The PDK used here is ASAP7 with modified .lib files: the timing, capacitance and power values were changed, while the .lef, .gds and wire RC files are unchanged. All results below are for the modified .lib, and differ from what the original PDK gives.

===== config.mk =====
export PLATFORM = asap7
export DESIGN_NAME = truth_table_sweeper
export DESIGN_NICKNAME = d
export VERILOG_FILES = /design/src/rtl/truth_table_sweeper.sv
export SDC_FILE = /design/constraint.sdc
export NUM_CORES = 1
export LEC_CHECK = 0
export ABC_AREA = 0
export ABC_CLOCK_PERIOD_IN_PS = 150
export BC_NLDM_LIB_FILES = /design/modified/asap7sc7p5t_AO_RVT_FF_nldm_211120.lib /design/modified/asap7sc7p5t_INVBUF_RVT_FF_nldm_220122.lib /design/modified/asap7sc7p5t_OA_RVT_FF_nldm_211120.lib /design/modified/asap7sc7p5t_SIMPLE_RVT_FF_nldm_211120.lib /design/modified/asap7sc7p5t_SEQ_RVT_FF_nldm_220123.lib
export BUFFER_PORTS_ARGS = -buffer_cell BUFx2_ASAP7_75t_R
export CORE_ASPECT_RATIO = 0.7
export CORE_MARGIN = 1.5
export CORE_UTILIZATION = 43
export CORNER = BC
export CTS_CLUSTER_SIZE = 24
export DETAILED_ROUTE_END_ITERATION = 10
export PLACE_DENSITY = 0.68
export SLEW_MARGIN = 20
export SYNTH_ARGS = -nofsm -noshare
export SYNTH_HDL_FRONTEND = slang
export SYNTH_SLANG_ARGS = --single-unit

===== constraint.sdc =====
# times in ps, capacitances in fF
create_clock -name clk -period 150 [get_ports clk]
set_clock_uncertainty 20 [all_clocks]
set_input_delay 7.5 -clock clk [delete_from_list [all_inputs] [get_ports clk]]
set_output_delay 7.5 -clock clk [all_outputs]
set_load 0.5 [all_outputs]

===== src/rtl/truth_table_sweeper.sv =====
// Exhaustive truth-table sweeper: walks vec through 0..2^N_IN-1, samples dut_o after
// DWELL clocks per vector, records the observed table and scores it against EXP_TABLE.
module truth_table_sweeper #(
   parameter int                  N_IN      = 4,
   parameter int                  DWELL     = 1,
   parameter logic [2**N_IN-1:0]  EXP_TABLE = 16'h8000
) (
   input  logic                 clk,
   input  logic                 rst,
   input  logic                 start,
   output logic [N_IN-1:0]      vec,
   input  logic                 dut_o,
   output logic                 busy,
   output logic                 done,
   output logic                 pass,
   output logic [N_IN:0]        err_count,
   output logic [N_IN-1:0]      first_fail_idx,
   output logic                 first_fail_valid,
   output logic [2**N_IN-1:0]   obs_table
);

   localparam int DW_W = (DWELL > 1) ? $clog2(DWELL) : 1;
   localparam logic [DW_W-1:0] DW_LAST  = DW_W'(DWELL - 1);
   localparam logic [N_IN-1:0] VEC_LAST = '1;

   typedef enum logic [1:0] {IDLE, DRIVE, FINISH} state_t;

   state_t          state;
   logic [DW_W-1:0] dwell;
   logic            mism;
   logic [N_IN:0]   err_next;

   // err_next folds in the sample taken this edge so pass sees all vectors
   always_comb begin
      mism     = dut_o ^ EXP_TABLE[vec];
      err_next = err_count + {{N_IN{1'b0}}, mism};
   end

   always_ff @(posedge clk) begin
      if (rst) begin
         state            <= IDLE;
         dwell            <= '0;
         vec              <= '0;
         busy             <= 1'b0;
         done             <= 1'b0;
         pass             <= 1'b0;
         err_count        <= '0;
         first_fail_idx   <= '0;
         first_fail_valid <= 1'b0;
         obs_table        <= '0;
      end else begin
         case (state)
            IDLE: begin
               done <= 1'b0;
               if (start) begin
                  state            <= DRIVE;
                  vec              <= '0;
                  dwell            <= '0;
                  err_count        <= '0;
                  first_fail_idx   <= '0;
                  first_fail_valid <= 1'b0;
                  obs_table        <= '0;
                  pass             <= 1'b0;
                  busy             <= 1'b1;
               end
            end
            DRIVE: begin
               if (dwell == DW_LAST) begin
                  obs_table[vec] <= dut_o;
                  err_count      <= err_next;
                  if (mism && !first_fail_valid) begin
                     first_fail_idx   <= vec;
                     first_fail_valid <= 1'b1;
                  end
                  if (vec == VEC_LAST) begin
                     state <= FINISH;
                     done  <= 1'b1;
                     busy  <= 1'b0;
                     pass  <= (err_next == '0);
                  end else begin
                     vec   <= vec + 1'b1;
                     dwell <= '0;
                  end
               end else begin
                  dwell <= dwell + 1'b1;
               end
            end
            FINISH: begin
               done  <= 1'b0;
               state <= IDLE;
            end
            default: state <= IDLE;
         endcase
      end
   end

endmodule

===== asap7_excerpts/config.mk =====
# From asap7/config.mk (excerpt)
# The design's config.mk overrides what is set with ?=.
export DONT_USE_CELLS          = *x1p*_ASAP7* *xp*_ASAP7*
export DONT_USE_CELLS          += SDF* ICG*
export MIN_ROUTING_LAYER       ?= M2
export MIN_CLK_ROUTING_LAYER   ?= M4
export MAX_ROUTING_LAYER       ?= M7

===== asap7_excerpts/tech.lef =====
# From asap7/lef/asap7_tech_1x_201209.lef (excerpt)
LAYER M1
  TYPE ROUTING ;
  DIRECTION VERTICAL ;
  PITCH 0.036 ;
  WIDTH 0.018 ;
END M1
LAYER M2
  TYPE ROUTING ;
  DIRECTION HORIZONTAL ;
  WIDTH 0.018 ;
  PITCH 0.045 0.036 ;
END M2
LAYER M3
  TYPE ROUTING ;
  DIRECTION VERTICAL ;
  PITCH 0.036 ;
  WIDTH 0.018 ;
END M3
LAYER M4
  TYPE ROUTING ;
  DIRECTION HORIZONTAL ;
  PITCH 0.048 ;
  WIDTH 0.024 ;
END M4
LAYER M5
  TYPE ROUTING ;
  DIRECTION VERTICAL ;
  PITCH 0.048 ;
  WIDTH 0.024 ;
END M5
LAYER M6
  TYPE ROUTING ;
  DIRECTION HORIZONTAL ;
  PITCH 0.064 ;
  WIDTH 0.032 ;
END M6
LAYER M7
  TYPE ROUTING ;
  DIRECTION VERTICAL ;
  PITCH 0.064 ;
  WIDTH 0.032 ;
  TYPE ROUTING ;
  DIRECTION VERTICAL ;
END M7
# From asap7/lef/asap7sc7p5t_28_R_1x_220121a.lef (excerpt)
SITE asap7sc7p5t
  CLASS CORE ;
  SIZE 0.054 BY 0.270 ;
END asap7sc7p5t

===== asap7_excerpts/setRC.tcl =====
# From asap7/setRC.tcl (excerpt)
# Resistance in kohm and capacitance in fF, per um of wire. Final timing uses extracted values instead.
set_layer_rc -layer M2 -resistance 4.62311E-02 -capacitance 1.84542E-01
set_layer_rc -layer M3 -resistance 3.63251E-02 -capacitance 1.53955E-01
set_layer_rc -layer M4 -resistance 2.03083E-02 -capacitance 1.89434E-01
set_layer_rc -layer M5 -resistance 1.93005E-02 -capacitance 1.71593E-01
set_layer_rc -layer M6 -resistance 1.18619E-02 -capacitance 1.76146E-01
set_layer_rc -layer M7 -resistance 1.25311E-02 -capacitance 1.47030E-01
set_wire_rc -signal -resistance 3.23151E-02 -capacitance 1.73323E-01
set_wire_rc -clock -resistance 5.13971E-02 -capacitance 1.44549E-01

===== asap7_excerpts/modified/cells.lib =====
/* Modified .lib (not the original ASAP7 values) */
/* An excerpt, not the whole library; the values are the modified ones that the flow read. It holds,
   for a selection of cell families, the type with the most total area after synthesis (run 1). It
   also covers part of the worst setup path after synthesis (run 1). Delay tables are given for some
   arcs of that path, cut to the rows and columns near its slews and loads. Where several tables fit
   an arc's edges, the slowest sets its delay; tables that set no delay on this path are left out.
   The other tables are samples, cut to their first index points. Units and nominal conditions, the
   same in each file, are given once. Other cells, attributes and tables are omitted. */
/* /design/modified/asap7sc7p5t_AO_RVT_FF_nldm_211120.lib (modified) */
library (asap7sc7p5t_AO_RVT_FF_nldm_211120) {
  delay_model : table_lookup;
  capacitive_load_unit (1,ff);
  leakage_power_unit : "1pW";
  time_unit : "1ps";
  voltage_unit : "1V";
  nom_voltage : 0.77;
  lu_table_template (delay_template_7x7_x1) {
    variable_1 : input_net_transition;
    variable_2 : total_output_net_capacitance;
  }
  power_lut_template (power_template_7x7_x1) {
    variable_1 : input_transition_time;
    variable_2 : total_output_net_capacitance;
  }
  cell (AO31x2_ASAP7_75t_R) {
    area : 0.23328;
    pin (Y) {
      direction : output;
      function : "(A1 * A2 * A3) + (B)";
      timing () {
        related_pin : "A3";
        timing_sense : positive_unate;
        timing_type : combinational;
        cell_rise (delay_template_7x7_x1) {
          index_1 ("5, 10");
          index_2 ("1.44, 2.88");
          values ( \
            "12.3969, 14.3898", \
            "12.9581, 14.9467" \
          );
        }
      }
    }
    pin (A1) {
      direction : input;
      capacitance : 1.58286;
    }
    pin (A2) {
      direction : input;
      capacitance : 1.48182;
    }
    pin (A3) {
      direction : input;
      capacitance : 1.46893;
    }
    pin (B) {
      direction : input;
      capacitance : 1.27484;
    }
  }
  cell (AOI211x1_ASAP7_75t_R) {
    area : 0.17496;
    leakage_power () {
      value : 39.5259;
    }
    pin (Y) {
      direction : output;
      function : "(!A1 * !B * !C) + (!A2 * !B * !C)";
      internal_power () {
        related_pin : "C";
        when : "(!A1 * !A2 * !B)";
        rise_power (power_template_7x7_x1) {
          index_1 ("5, 10, 20");
          index_2 ("0.72, 1.44");
          values ( \
            "0.273869, 0.278644", \
            "0.26776, 0.271003", \
            "0.266534, 0.267969" \
          );
        }
      }
    }
    pin (A1) {
      direction : input;
      capacitance : 1.17219;
    }
    pin (A2) {
      direction : input;
      capacitance : 1.27616;
    }
    pin (B) {
      direction : input;
      capacitance : 1.24809;
    }
    pin (C) {
      direction : input;
      capacitance : 1.35639;
    }
  }
}
/* /design/modified/asap7sc7p5t_INVBUF_RVT_FF_nldm_220122.lib (modified) */
library (asap7sc7p5t_INVBUF_RVT_FF_nldm_211120) {
  lu_table_template (delay_template_7x7_x1) {
    variable_1 : input_net_transition;
    variable_2 : total_output_net_capacitance;
  }
  cell (BUFx2_ASAP7_75t_R) {
    area : 0.0729;
    leakage_power () {
      value : 41.7497;
    }
    pin (Y) {
      direction : output;
      function : "A";
      timing () {
        related_pin : "A";
        timing_sense : positive_unate;
        timing_type : combinational;
        cell_rise (delay_template_7x7_x1) {
          index_1 ("5, 10");
          index_2 ("1.44, 2.88, 5.76");
          values ( \
            "6.92982, 8.17873, 10.3933", \
            "7.7625, 9.00823, 11.2242" \
          );
        }
      }
    }
    pin (A) {
      direction : input;
      capacitance : 0.628976;
    }
  }
  cell (INVx1_ASAP7_75t_R) {
    area : 0.04374;
    leakage_power () {
      value : 19.2436;
    }
    pin (Y) {
      direction : output;
      function : "!A";
      timing () {
        related_pin : "A";
        timing_sense : negative_unate;
        timing_type : combinational;
        cell_rise (delay_template_7x7_x1) {
          index_1 ("5, 10");
          index_2 ("0.72, 1.44");
          values ( \
            "3.96401, 5.47127", \
            "5.09206, 6.75476" \
          );
        }
      }
    }
    pin (A) {
      direction : input;
      capacitance : 0.663205;
    }
  }
}
/* /design/modified/asap7sc7p5t_OA_RVT_FF_nldm_211120.lib (modified) */
library (asap7sc7p5t_OA_RVT_FF_nldm_211120) {
  lu_table_template (delay_template_7x7_x1) {
    variable_1 : input_net_transition;
    variable_2 : total_output_net_capacitance;
  }
  power_lut_template (power_template_7x7_x1) {
    variable_1 : input_transition_time;
    variable_2 : total_output_net_capacitance;
  }
  cell (OA21x2_ASAP7_75t_R) {
    area : 0.10206;
    leakage_power () {
      value : 97.0823;
    }
    pin (Y) {
      direction : output;
      function : "(A1 * B) + (A2 * B)";
      timing () {
        related_pin : "A1";
        timing_sense : positive_unate;
        timing_type : combinational;
        cell_rise (delay_template_7x7_x1) {
          index_1 ("5, 10");
          index_2 ("1.44, 2.88, 5.76");
          values ( \
            "12.1507, 14.1166, 17.4842", \
            "13.286, 15.2525, 18.6174" \
          );
        }
      }
      internal_power () {
        related_pin : "B";
        when : "(!A1 * A2)";
        rise_power (power_template_7x7_x1) {
          index_1 ("5, 10");
          index_2 ("1.44, 2.88, 5.76");
          values ( \
            "0.205623, 0.215139, 0.225743", \
            "0.200036, 0.20892, 0.220087" \
          );
        }
      }
    }
    pin (A1) {
      direction : input;
      capacitance : 0.51942;
    }
    pin (A2) {
      direction : input;
      capacitance : 0.544732;
    }
    pin (B) {
      direction : input;
      capacitance : 0.53451;
    }
  }
}
/* /design/modified/asap7sc7p5t_SIMPLE_RVT_FF_nldm_211120.lib (modified) */
library (asap7sc7p5t_SIMPLE_RVT_FF_nldm_250407) {
  lu_table_template (delay_template_7x7) {
    variable_1 : input_net_transition;
    variable_2 : total_output_net_capacitance;
  }
  cell (AND3x1_ASAP7_75t_R) {
    area : 0.08748;
    cell_leakage_power : 58.6789;
    leakage_power () {
      value : 58.6789;
    }
    pin (Y) {
      direction : output;
      function : "(A * B * C)";
      timing () {
        related_pin : "A";
        timing_sense : positive_unate;
        timing_type : combinational;
        cell_rise (delay_template_7x7) {
          index_1 ("5, 10, 20");
          index_2 ("0.72, 1.44, 2.88");
          values ( \
            "8.65858, 10.0658, 12.4688", \
            "9.34886, 10.7483, 13.1475", \
            "10.7172, 12.1239, 14.5307" \
          );
        }
      }
    }
    pin (A) {
      direction : input;
      capacitance : 0.601056;
    }
    pin (B) {
      direction : input;
      capacitance : 0.563451;
    }
    pin (C) {
      direction : input;
      capacitance : 0.593784;
    }
  }
  cell (NAND2x1_ASAP7_75t_R) {
    area : 0.08748;
    cell_leakage_power : 38.7021;
    leakage_power () {
      value : 38.7021;
    }
    pin (Y) {
      direction : output;
      function : "(!A) + (!B)";
      timing () {
        related_pin : "A";
        timing_sense : negative_unate;
        timing_type : combinational;
        cell_rise (delay_template_7x7) {
          index_1 ("5, 10");
          index_2 ("0.72, 1.44");
          values ( \
            "6.9019, 8.68391", \
            "8.36064, 10.1533" \
          );
        }
      }
    }
    pin (A) {
      direction : input;
      capacitance : 0.917133;
    }
    pin (B) {
      direction : input;
      capacitance : 0.918467;
    }
  }
  cell (NOR2x1_ASAP7_75t_R) {
    area : 0.08748;
    cell_leakage_power : 36.2396;
    leakage_power () {
      value : 36.2396;
    }
    pin (Y) {
      direction : output;
      function : "(!A * !B)";
      timing () {
        related_pin : "A";
        timing_sense : negative_unate;
        timing_type : combinational;
        cell_rise (delay_template_7x7) {
          index_1 ("5, 10");
          index_2 ("0.72, 1.44, 2.88");
          values ( \
            "4.94239, 6.31843, 9.00979", \
            "5.83015, 7.25011, 9.95494" \
          );
        }
      }
    }
    pin (A) {
      direction : input;
      capacitance : 1.11123;
    }
    pin (B) {
      direction : input;
      capacitance : 1.12627;
    }
  }
  cell (OR3x1_ASAP7_75t_R) {
    area : 0.08748;
    cell_leakage_power : 64.798;
    leakage_power () {
      value : 64.798;
    }
    pin (Y) {
      direction : output;
      function : "(A) + (B) + (C)";
    }
    pin (A) {
      direction : input;
      capacitance : 0.588326;
    }
    pin (B) {
      direction : input;
      capacitance : 0.551868;
    }
    pin (C) {
      direction : input;
      capacitance : 0.581641;
    }
  }
  cell (OR5x1_ASAP7_75t_R) {
    area : 0.11664;
    pin (Y) {
      direction : output;
      function : "(A) + (B) + (C) + (D) + (E)";
      timing () {
        related_pin : "E";
        timing_sense : positive_unate;
        timing_type : combinational;
        cell_fall (delay_template_7x7) {
          index_1 ("10, 20, 40");
          index_2 ("2.88, 5.76, 11.52");
          values ( \
            "37.4197, 45.2347, 58.7886", \
            "38.7534, 46.5567, 60.1111", \
            "40.9594, 48.7917, 62.3535" \
          );
        }
      }
    }
    pin (A) {
      direction : input;
      capacitance : 0.510606;
    }
    pin (B) {
      direction : input;
      capacitance : 0.47023;
    }
    pin (C) {
      direction : input;
      capacitance : 0.468427;
    }
    pin (D) {
      direction : input;
      capacitance : 0.468792;
    }
    pin (E) {
      direction : input;
      capacitance : 0.505484;
    }
  }
  cell (XNOR2x2_ASAP7_75t_R) {
    area : 0.16038;
    cell_leakage_power : 118.861;
    leakage_power () {
      value : 118.861;
    }
    pin (Y) {
      direction : output;
      function : "(A * B) + (!A * !B)";
      timing () {
        related_pin : "B";
        timing_sense : non_unate;
        timing_type : combinational;
        cell_rise (delay_template_7x7) {
          index_1 ("20, 40");
          index_2 ("1.44, 2.88, 5.76");
          values ( \
            "17.3114, 18.9194, 21.8091", \
            "19.8686, 21.4782, 24.3694" \
          );
        }
      }
    }
    pin (A) {
      direction : input;
      capacitance : 1.13635;
    }
    pin (B) {
      direction : input;
      capacitance : 1.06506;
    }
  }
  cell (XOR2x1_ASAP7_75t_R) {
    area : 0.17496;
    pin (Y) {
      direction : output;
      function : "(A * !B) + (!A * B)";
      timing () {
        related_pin : "A";
        timing_sense : positive_unate;
        timing_type : combinational;
        when : "!B";
        cell_fall (delay_template_7x7) {
          index_1 ("5, 10, 20");
          index_2 ("0.72, 1.44, 2.88");
          values ( \
            "11.45, 12.4673, 14.1571", \
            "12.2491, 13.2632, 14.9593", \
            "13.8309, 14.8396, 16.5342" \
          );
        }
      }
    }
    pin (A) {
      direction : input;
      capacitance : 1.78547;
    }
    pin (B) {
      direction : input;
      capacitance : 1.78177;
    }
  }
}
/* /design/modified/asap7sc7p5t_SEQ_RVT_FF_nldm_220123.lib (modified) */
library (asap7sc7p5t_SEQ_RVT_FF_nldm_220123) {
  lu_table_template (delay_template_7x7) {
    variable_1 : input_net_transition;
    variable_2 : total_output_net_capacitance;
  }
  power_lut_template (passive_power_template_7x1) {
    variable_1 : input_transition_time;
  }
  cell (DFFHQNx1_ASAP7_75t_R) {
    area : 0.2916;
    leakage_power () {
      value : 134.121;
    }
    pin (QN) {
      direction : output;
      function : "IQN";
      timing () {
        related_pin : "CLK";
        timing_sense : non_unate;
        timing_type : rising_edge;
        cell_fall (delay_template_7x7) {
          index_1 ("5, 10");
          index_2 ("1.44, 2.88, 5.76");
          values ( \
            "26.8418, 31.1741, 37.8191", \
            "27.9878, 32.3212, 38.9655" \
          );
        }
      }
    }
    pin (CLK) {
      direction : input;
      capacitance : 0.464589;
      internal_power () {
        when : "(!D * !QN)";
        fall_power (passive_power_template_7x1) {
          index_1 ("5, 10, 20");
          values ( \
            "0.481759, 0.47787, 0.474409" \
          );
        }
      }
    }
    pin (D) {
      direction : input;
      capacitance : 0.553001;
    }
    ff (IQN,IQNN) {
      clocked_on : "CLK";
      next_state : "!D";
    }
  }
}

(results with the modified .lib)
# == The excerpt's cells in the synthesized netlist (run 1) ==
# synth_cells_by_type
lib_cell,count,total_area_um2
DFFHQNx1,36,10.498
AOI211x1,16,2.799
OA21x2,22,2.245
AND3x1,20,1.750
INVx1,35,1.531
BUFx2,15,1.094
NOR2x1,9,0.787
NAND2x1,8,0.700
OR3x1,7,0.612
AO31x2,2,0.467
XNOR2x2,2,0.321
OR5x1,2,0.233
XOR2x1,1,0.175
other types (14),40,4.432
total,215,27.644

# == Worst setup path after synthesis (run 1), arc by arc ==
# OpenSTA, ideal clock, no wires.
# synth_launch
kind,register to register
launch_clock_arrival_ps,0.0
# synth_path_arcs
lib_cell,pins,edge_in_out,input_slew_ps,load_fF,cell_delay_ps,out_arrival_ps
DFFHQNx1,CLK->QN,rise->fall,0.0,2.91,30.1,30.1
XOR2x1,A->Y,fall->fall,18.7,2.38,15.7,45.8
OR5x1,E->Y,fall->fall,11.9,3.64,39.7,85.6
XNOR2x2,B->Y,fall->rise,24.1,1.47,17.9,103.4
AO31x2,A3->Y,rise->rise,6.5,0.55,11.3,114.8
# synth_path_end
arrival_ps,114.8
t_required_ps,118.8
path_slack_ps,4.0

(results with the modified .lib)
==> metrics.yaml, run 1 <==
sta:
  setup_violations: 0
  final.period_utilization: 0.968
  rsz0062_at_grt: "no"
  relSlewSlack: 0.879
  timing.hold.ws_ps: 2.33
  slew_violations: 0
  fin_tns_setup_ps: 0
  fin_ws_ps: 4.75
  worst_pin_slew_ps: 38.9
  fmax_mhz: 6880
  final_hold_viol_count: 0
  post-route-min-period_ps: 145
synth:
  syn-num-nets: 219
  synthArstFlopShare: 0
  synth-compound-area-share: 0.280
  synth_xor_area_frac: 0.0243
  ys_ff_latch: 36
  synth_commonest_cells: "36 x DFFHQNx1, 35 x INVx1, 22 x OA21x2"
  synthesis.area_sq_um: 27.6
  syn_inst: 215
  synth_top_area_frac: 0.380
  synth_area_per_cell_sq_um: 0.129
  synth_most_common_cell: "DFFHQNx1"
  synth_fa_ha_area_frac: 0
  yosys_warnings: 1
  synth_simple_gate_area_frac: 0.216
  yosys.area.top_type: "DFFHQNx1"
  ys.flop_type: "DFFHQNx1"
  synth_cell_types: 27
  synth_comb_area_leader: "compound AO/OA/AOI/OAI gates"
  synthTopCellsByArea: "DFFHQNx1 38%, AOI211x1 10%, OA21x2 8.1%"
  yosysSeqAreaShare: 0.380
finish:
  area_growth_pct: 19.0
  layout-drive-gt1-share: 0.392
  n_fill_cell: 336
  stdcell_area_sq_um: 32.9
  antennaDiodeCount: 0
  final_nets: 268
  multi_input_area_sq_um: 14.4
  regArea_sq_um: 10.5
drt:
  routed.top_layer: "M5"
  m2_length_um: 241
  dr.pass1.iters: 2
  m4_length_um: 62
  routed-via-count: 2042
  ant_nets: 0
  drt_iter0_markers: 50
  wl_per_cell_um: 1.78
  drc: 0
  wl_m3_um: 240
  totalWireLength_um: 557
  vias_per_cell: 6.52
power:
  leakage_nw: 15.1
  finalPower_mw: 0.507
  powerDensity_nw_per_um2: 15400
  irDropWorstVdd_mv: 3.33
worst_setup_path:
  crit_family: "simple AND/OR/NAND/NOR gates"
  worstRegToRegCells: 4
  worst_setup_path_start_kind: "register"
  cp-end-kind: "register"
  critPathKind: "reg -> reg"
  crit_path_cell_trace: "XOR2x1, OR5x1, XNOR2x2, AO31x2"
  worstPathRequired_ps: 145
  path_max_fanout: 3
  critPathMaxStageDelay_ps: 41
  critPathSlowestCell: "OR5x1"
  crit_arrival_ps: 140
  path_buf_inv: 0
  crit_cells: 4
clock_network:
  htreeDepth: 2
  insertion_delay_ps: 20
  clock-sinks: 36
  cts_tree: "built"
  cts_setup_buffers: 0
  cts-root-buf: "BUFx2"
  max-clock-path-buffers: 2
  clk_pin_slew_ps: 13
  cts-hold-fix-buffers: 9
  numCtsBuffers: 5
  cts-resized-gates: 0
global_routing:
  grt_pass1_vias: 1835
  grt_pass1_wl_um: 922
  grt_max_degree: 27
  gr-total-overflow: 0
  grt_use_total: 0.0569
die:
  coreArea_sq_um: 61.9
  die-area_sq_um: 122
  die_h_um: 9.71
  die_w_um: 12.6
  initial_core_util: 0.446
  io_pins: 37
  rows: 24
hold_path:
  hold_class: "in -> reg"
  min_path_cells: 6
placed_design:
  hpwl_um: 399
  routabilityCongestion: 0.523
  port_buffers: 36
  placed_area_sq_um: 31.6
  place_ws_ps: 1.92
run:
  max_cap_viol_count: 0
outcome:
  status: "complete, no violations"
sequential cells by signal, summed over array words and instances, names as in the netlist, named ones only:
register and flops:
obs_table 16, err_count 5, first_fail_idx 4, vec 4, state 2, busy 1, done 1, first_fail_valid 1
pass 1
kinds of logic (layout without fill, tap and decap cells):
group | Yosys count | after routing
AO/OA/AOI/OAI | 59 | 59
XOR/XNOR | 4 | 4
buffers and inverters | 51 | 101
flip-flops | 36 | 36
AND/OR/NAND/NOR | 65 | 65
worst paths after layout:
| kind | startpoint | end | slack [ps] |
|---|---|---|---|
| min | rst | first_fail_idx[2] | 2 |
| max reg2reg | register | pass | 5 |
| max | register | pass | 5 |
| min reg2reg | busy | busy | 15 |
where the power goes:
group,total [mW],internal [mW],switching (mW)
registers,0.248,0.244,0.00418
clock network,0.173,0.0582,0.115
logic,0.0864,0.0273,0.0591
total,0.507,0.329,0.178
cell type report:
cell class / count / share of cell area
tap: 48 / 0.0425
multi-input combinational: 128 / 0.437
sequential: 36 / 0.319
inverter: 35 / 0.0465
timing repair buffer: 58 / 0.134
clock buffer: 8 / 0.0208
per-layer routing:
metal / up-vias / track usage
M7: - / 0
M4: 24 / 0.0283
M5: 0 / 0.0139
M3: 134 / 0.0962
M6: 0 / 0
M1: 829 / -
M2: 1055 / 0.141
through the flow:
| stage | std cells | utilization |
|---|---|---|
| final | 313 | 0.531 |
| after global routing | 313 | 0.531 |
| after CTS | 313 | 0.531 |
| after detailed placement | 296 | 0.510 |
| after global placement | 296 | 0.510 |
| after floorplan | 215 | - |
tightest hold or removal path, cell delays in order:
cell	delay, ps
BUFx2	5
BUFx2	6
BUFx2	6
BUFx2	6
BUFx2	13
AOI21x1	6
layout by cell type, fill, tap and decap left out:
| cell | count |
|---|---|
| AO221x1 | 1 |
| OAI21x1 | 1 |
| OA211x2 | 3 |
| BUFx3 | 13 |
| XNOR2x2 | 2 |
| INVx1 | 35 |
| OA21x2 | 22 |
| AOI21x1 | 6 |
| AOI211x1 | 16 |
| XNOR2x1 | 1 |
| NAND3x1 | 1 |
| NOR2x1 | 9 |
| BUFx2 | 52 |
| OR5x1 | 2 |
| BUFx8 | 1 |
| OR4x1 | 2 |
| AND2x2 | 8 |
| NAND2x1 | 8 |
| OR3x1 | 7 |
| AO31x2 | 2 |
| XOR2x1 | 1 |
| AO32x1 | 1 |
| AO21x1 | 5 |
| DFFHQNx1 | 36 |
| AND3x1 | 20 |
| OA31x2 | 1 |
| AND4x1 | 8 |
| AOI22x1 | 1 |
Note: power is estimated with default switching activity, not from simulation.
==> inputs of run 2 (changes only) <==
- PLACE_DENSITY: 0.68 -> 0.72
(results with the modified .lib)
==> metrics.yaml, run 2 (synthesis gave the netlist of run 1 again) <==
finish:
  largest_register_ffs: 16  # unchanged
  regMostFlops: "obs_table"  # unchanged
  antennaDiodeCount: 0  # unchanged
  area_growth_pct: 18.9  # was 19.0%
  final_cell_mix: "53 x BUFx2, 36 x DFFHQNx1, 35 x INVx1"  # was 52 x BUFx2, 36 x DFFHQNx1, 35 x INVx1
  fin_util: 0.531  # about the same
  final_nets: 267  # was 268
  final_common_cell: "BUFx2"  # unchanged
  layout-drive-gt1-share: 0.390  # was 0.392
  stdcell_area_sq_um: 32.9  # about the same
  reg_top3: "obs_table: 16 flops, err_count: 5 flops"  # unchanged
die:
  die_h_um: 9.71  # unchanged
  die-area_sq_um: 122  # unchanged
  rows: 24  # unchanged
  die_w_um: 12.6  # unchanged
  initial_core_util: 0.446  # unchanged
  coreArea_sq_um: 61.9  # unchanged
  io_pins: 37  # unchanged
clock_network:
  insertion_delay_ps: 20  # about the same
  cts-root-buf: "BUFx2"  # unchanged
  cts-resized-gates: 0  # unchanged
  htreeDepth: 2  # unchanged
  numCtsBuffers: 5  # unchanged
  clock-sinks: 36  # unchanged
  cts_tree: "built"  # unchanged
  clk_pin_slew_ps: 13  # about the same
  max-clock-path-buffers: 2  # unchanged
drt:
  wl_m3_um: 229  # was 240 um
  ant_nets: 0  # unchanged
  totalWireLength_um: 555  # was 557 um
  dr.pass1.iters: 3  # was 2
  routed-via-count: 2022  # was 2042
  drc: 0  # unchanged
  m2_length_um: 243  # was 241 um
  wl_per_cell_um: 1.78  # about the same
  m4_length_um: 61  # was 62 um
  vias_per_cell: 6.48  # was 6.52
  drt_iter0_markers: 69  # was 50
worst_setup_path:
  critPathKind: "reg -> reg"  # unchanged
  cp-end-kind: "register"  # unchanged
  worst_setup_path_start_kind: "register"  # unchanged
  crit_arrival_ps: 139  # was 140 ps
  worstPathRequired_ps: 146  # was 145 ps
  path_max_fanout: 3  # unchanged
sta:
  worst_pin_slew_ps: 39.8  # was 38.9 ps
  fmax_mhz: 6960  # was 6880 MHz
  slew_violations: 0  # unchanged
  fin_ws_ps: 6.33  # was 4.75 ps
  final_hold_viol_count: 0  # unchanged
  post-route-min-period_ps: 144  # was 145 ps
  fin_tns_setup_ps: 0  # unchanged
  rsz0062_at_grt: "no"  # unchanged
  final.period_utilization: 0.958  # was 0.968
  setup_violations: 0  # unchanged
  relSlewSlack: 0.876  # was 0.879
power:
  powerDensity_nw_per_um2: 15400  # about the same
  leakage_nw: 15.1  # about the same
  irDropWorstVdd_mv: 3.39  # was 3.33 mV
hold_path:
  hold_class: "in -> reg"  # unchanged
placed_design:
  port_buffers: 36  # unchanged
  hpwl_um: 397  # was 399 um
  placed_area_sq_um: 31.4  # was 31.6 sq um
  routabilityCongestion: 0.504  # was 0.523
  place_ws_ps: 2.96  # was 1.92 ps
outcome:
  status: "complete, no violations"  # unchanged
global_routing:
  grt_use_total: 0.0556  # was 0.0569
  grt_pass1_wl_um: 902  # was 922 um
  gr-total-overflow: 0  # unchanged
  grt_max_degree: 28  # was 27
  grt_pass1_vias: 1779  # was 1835
run:
  max_cap_viol_count: 0  # unchanged
[run 2: layer usage]
metal / track usage / vias up / part of all wire
M4: 0.0302 / 24 / 0.11
M5: 0.0169 / 0 / 0.036
M7: 0 / - / 0
M6: 0 / 0 / 0
M1: - / 825 / -
M3: 0.0925 / 116 / 0.41
M2: 0.134 / 1057 / 0.44
[run 2: worst paths after layout]
kind | start | end | slack (ps) | cells after the start
worst max register to register | register | pass | 6 | 4
worst min-delay path | rst | first_fail_idx[2] | 2 | 6
worst min register to register | busy | busy | 15 | 2
worst max-delay path | register | pass | 6 | 4
[run 2: cell type report]
type | instances | area [sq um]
timing repair buffer | 57 | 4.37
fill | 336 | 29.1
multi-input combinational | 128 | 14.4
inverter | 35 | 1.53
clock buffer | 8 | 0.685
sequential | 36 | 10.5
tap | 48 | 1.40
[run 2: report_power, final]
part	leakage, nW	total [mW]	internal, mW	switching (mW)
logic	9.60	0.0854	0.0270	0.0584
clock network	0.219	0.173	0.0582	0.115
registers	5.27	0.248	0.244	0.00441
[run 2: critical path, cell delays in order, from the launching register on]
cell and delay, ps:
DFFHQNx1 33, XOR2x1 15, OR5x1 41, XNOR2x2 19
AO31x2 11
[run 2: metrics by stage]
step | total power [mW] | cells | hold slack [ps]
after floorplan | 0.324 | 215 | -2.46
after global placement | 0.338 | 294 | 0.152
after detailed placement | 0.338 | 294 | 0.297
after CTS | 0.506 | 312 | 1.12
after global routing | 0.522 | 312 | 1.97
final | 0.507 | 312 | 1.97
[run 2: repair_timing]
item | CTS | global route
endpoints found under the hold margin | 29 | 0
setup buffers | 0 | 0
hold buffers | 10 | 0
==> inputs of run 3 (changes only) <==
- ABC_CLOCK_PERIOD_IN_PS: 150 -> 170
- PLACE_DENSITY: 0.72 -> 0.69
- clock period: 150 -> 170 ps (I/O delays scaled with it)
(results with the modified .lib)
==> metrics.yaml, run 3 (synthesis gave the netlist of run 1 again) <==
outcome:
  status: "complete, no violations"  # unchanged
die:
  initial_core_util: 0.446  # unchanged
  coreArea_sq_um: 61.9  # unchanged
  die-area_sq_um: 122  # unchanged
  die_w_um: 12.6  # unchanged
  rows: 24  # unchanged
  io_pins: 37  # unchanged
  die_h_um: 9.71  # unchanged
drt:
  wl_per_cell_um: 1.82  # was 1.78 um
  drc: 0  # unchanged
  totalWireLength_um: 557  # was 555 um
  routed-via-count: 1983  # was 2022
  m2_length_um: 241  # was 243 um
  m4_length_um: 71  # was 61 um
  vias_per_cell: 6.48  # about the same
  drt_iter0_markers: 32  # was 69
  ant_nets: 0  # unchanged
  dr.pass1.iters: 2  # was 3
  wl_m3_um: 229  # unchanged
clock_network:
  insertion_delay_ps: 20  # about the same
  htreeDepth: 2  # unchanged
  max-clock-path-buffers: 2  # unchanged
  cts-root-buf: "BUFx2"  # unchanged
  cts_setup_buffers: 0  # unchanged
  clk_pin_slew_ps: 12  # was 13 ps
  cts_tree: "built"  # unchanged
  numCtsBuffers: 5  # unchanged
  clock-sinks: 36  # unchanged
worst_setup_path:
  crit_arrival_ps: 146  # was 139 ps
  worst_setup_path_start_kind: "register"  # unchanged
  worstPathRequired_ps: 166  # was 146 ps
  cp-end-kind: "register"  # unchanged
  critPathKind: "reg -> reg"  # unchanged
  path_max_fanout: 12  # was 3
finish:
  final_nets: 262  # was 267
  antennaDiodeCount: 0  # unchanged
  reg_top3: "obs_table: 16 flops, err_count: 5 flops"  # unchanged
  regMostFlops: "obs_table"  # unchanged
  area_growth_pct: 17.1  # was 18.9%
  final_cell_mix: "52 x BUFx2, 36 x DFFHQNx1, 35 x INVx1"  # was 53 x BUFx2, 36 x DFFHQNx1, 35 x INVx1
  final_common_cell: "BUFx2"  # unchanged
  largest_register_ffs: 16  # unchanged
  layout-drive-gt1-share: 0.376  # was 0.390
global_routing:
  m2_usage: 0.144  # was 0.134
  gr-total-overflow: 0  # unchanged
  grt_pass1_vias: 1784  # was 1779
  grt_use_m3: 0.0895  # was 0.0925
  grt_use_total: 0.0563  # was 0.0556
  grt_max_degree: 18  # was 28
  grt_pass1_wl_um: 912  # was 902 um
  gr-usage-m4: 0.0299  # was 0.0302
  busiest_layer: "M2"  # unchanged
sta:
  final_hold_viol_count: 0  # unchanged
  post-route-min-period_ps: 150  # was 144 ps
  slew_violations: 0  # unchanged
  fmax_mhz: 6660  # was 6960 MHz
  final.period_utilization: 0.884  # was 0.958
  relSlewSlack: 0.853  # was 0.876
  setup_violations: 0  # unchanged
  rsz0062_at_grt: "no"  # unchanged
  worst_pin_slew_ps: 47.1  # was 39.8 ps
  fin_tns_setup_ps: 0  # unchanged
placed_design:
  hpwl_um: 404  # was 397 um
  port_buffers: 36  # unchanged
  routabilityCongestion: 0.525  # was 0.504
power:
  powerDensity_nw_per_um2: 13800  # was 15400 nW/um^2
  finalPower_mw: 0.448  # was 0.507 mW
  irDropWorstVdd_mv: 3.24  # was 3.39 mV
  leakage_nw: 14.9  # was 15.1 nW
run:
  max_cap_viol_count: 0  # unchanged
hold_path:
  hold_class: "in -> reg"  # unchanged
[run 3: cell types whose count changed in the layout (fill, tap and decap cells not counted), sizes merged]
cell | before | now
BUF | 65 | 59
[run 3: critical path, cell delays in order, from the launching register on]
cell and delay [ps]:
DFFHQNx1 37, INVx1 26, AND4x1 29, AO221x1 19
AOI21x1 6, BUFx2 7
[run 3: worst paths after layout]
check                               from            to  slack, ps  depth (start not counted)
worst max-delay path            state[0]  obs_table[7]         20                          5
worst min-delay path               start      state[0]          1                          5
worst max register to register  state[0]  obs_table[7]         20                          5
worst min register to register      busy          busy         15                          2
[run 3: what timing repair did]
action                     CTS  global route
gates resized for setup      0             0
hold buffers                11             0
hold endpoints to repair    29             0
setup endpoints to repair    0             0
[run 3: through the flow]
step	instance area, sq um	util	worst slack [ps]	hold slack (ps)	cells
floorplan	27.6	-	24.0	-1.46	215
global placement	30.9	0.498	22.0	1.31	288
detailed placement	30.9	0.498	19.7	1.46	288
CTS	32.4	0.523	21.0	0.747	306
global route	32.4	0.523	16.3	0.861	306
finish	32.4	0.523	19.8	1.42	306
[run 3: final cells by class]
cell class | count | area [sq um]
Timing Repair Buffer | 52 | 3.86
Fill cell | 344 | 29.6
Multi-Input combinational cell | 128 | 14.4
Inverter | 35 | 1.53
Tap cell | 48 | 1.40
Sequential cell | 36 | 10.5
Clock buffer | 7 | 0.714
[run 3: layer usage]
layer  part of all wire  vias to the layer above
M1                    -                      815
M2                 0.43                     1026
M3                 0.41                      122
M4                 0.13                       20
M5                0.025                        0
M6                    0                        0
M7                    0                        -
[run 3: report_power, final]
group          internal, mW  total, mW  switching (mW)
registers             0.215      0.221         0.00624
logic                0.0211     0.0694          0.0483
clock network        0.0585      0.157          0.0987
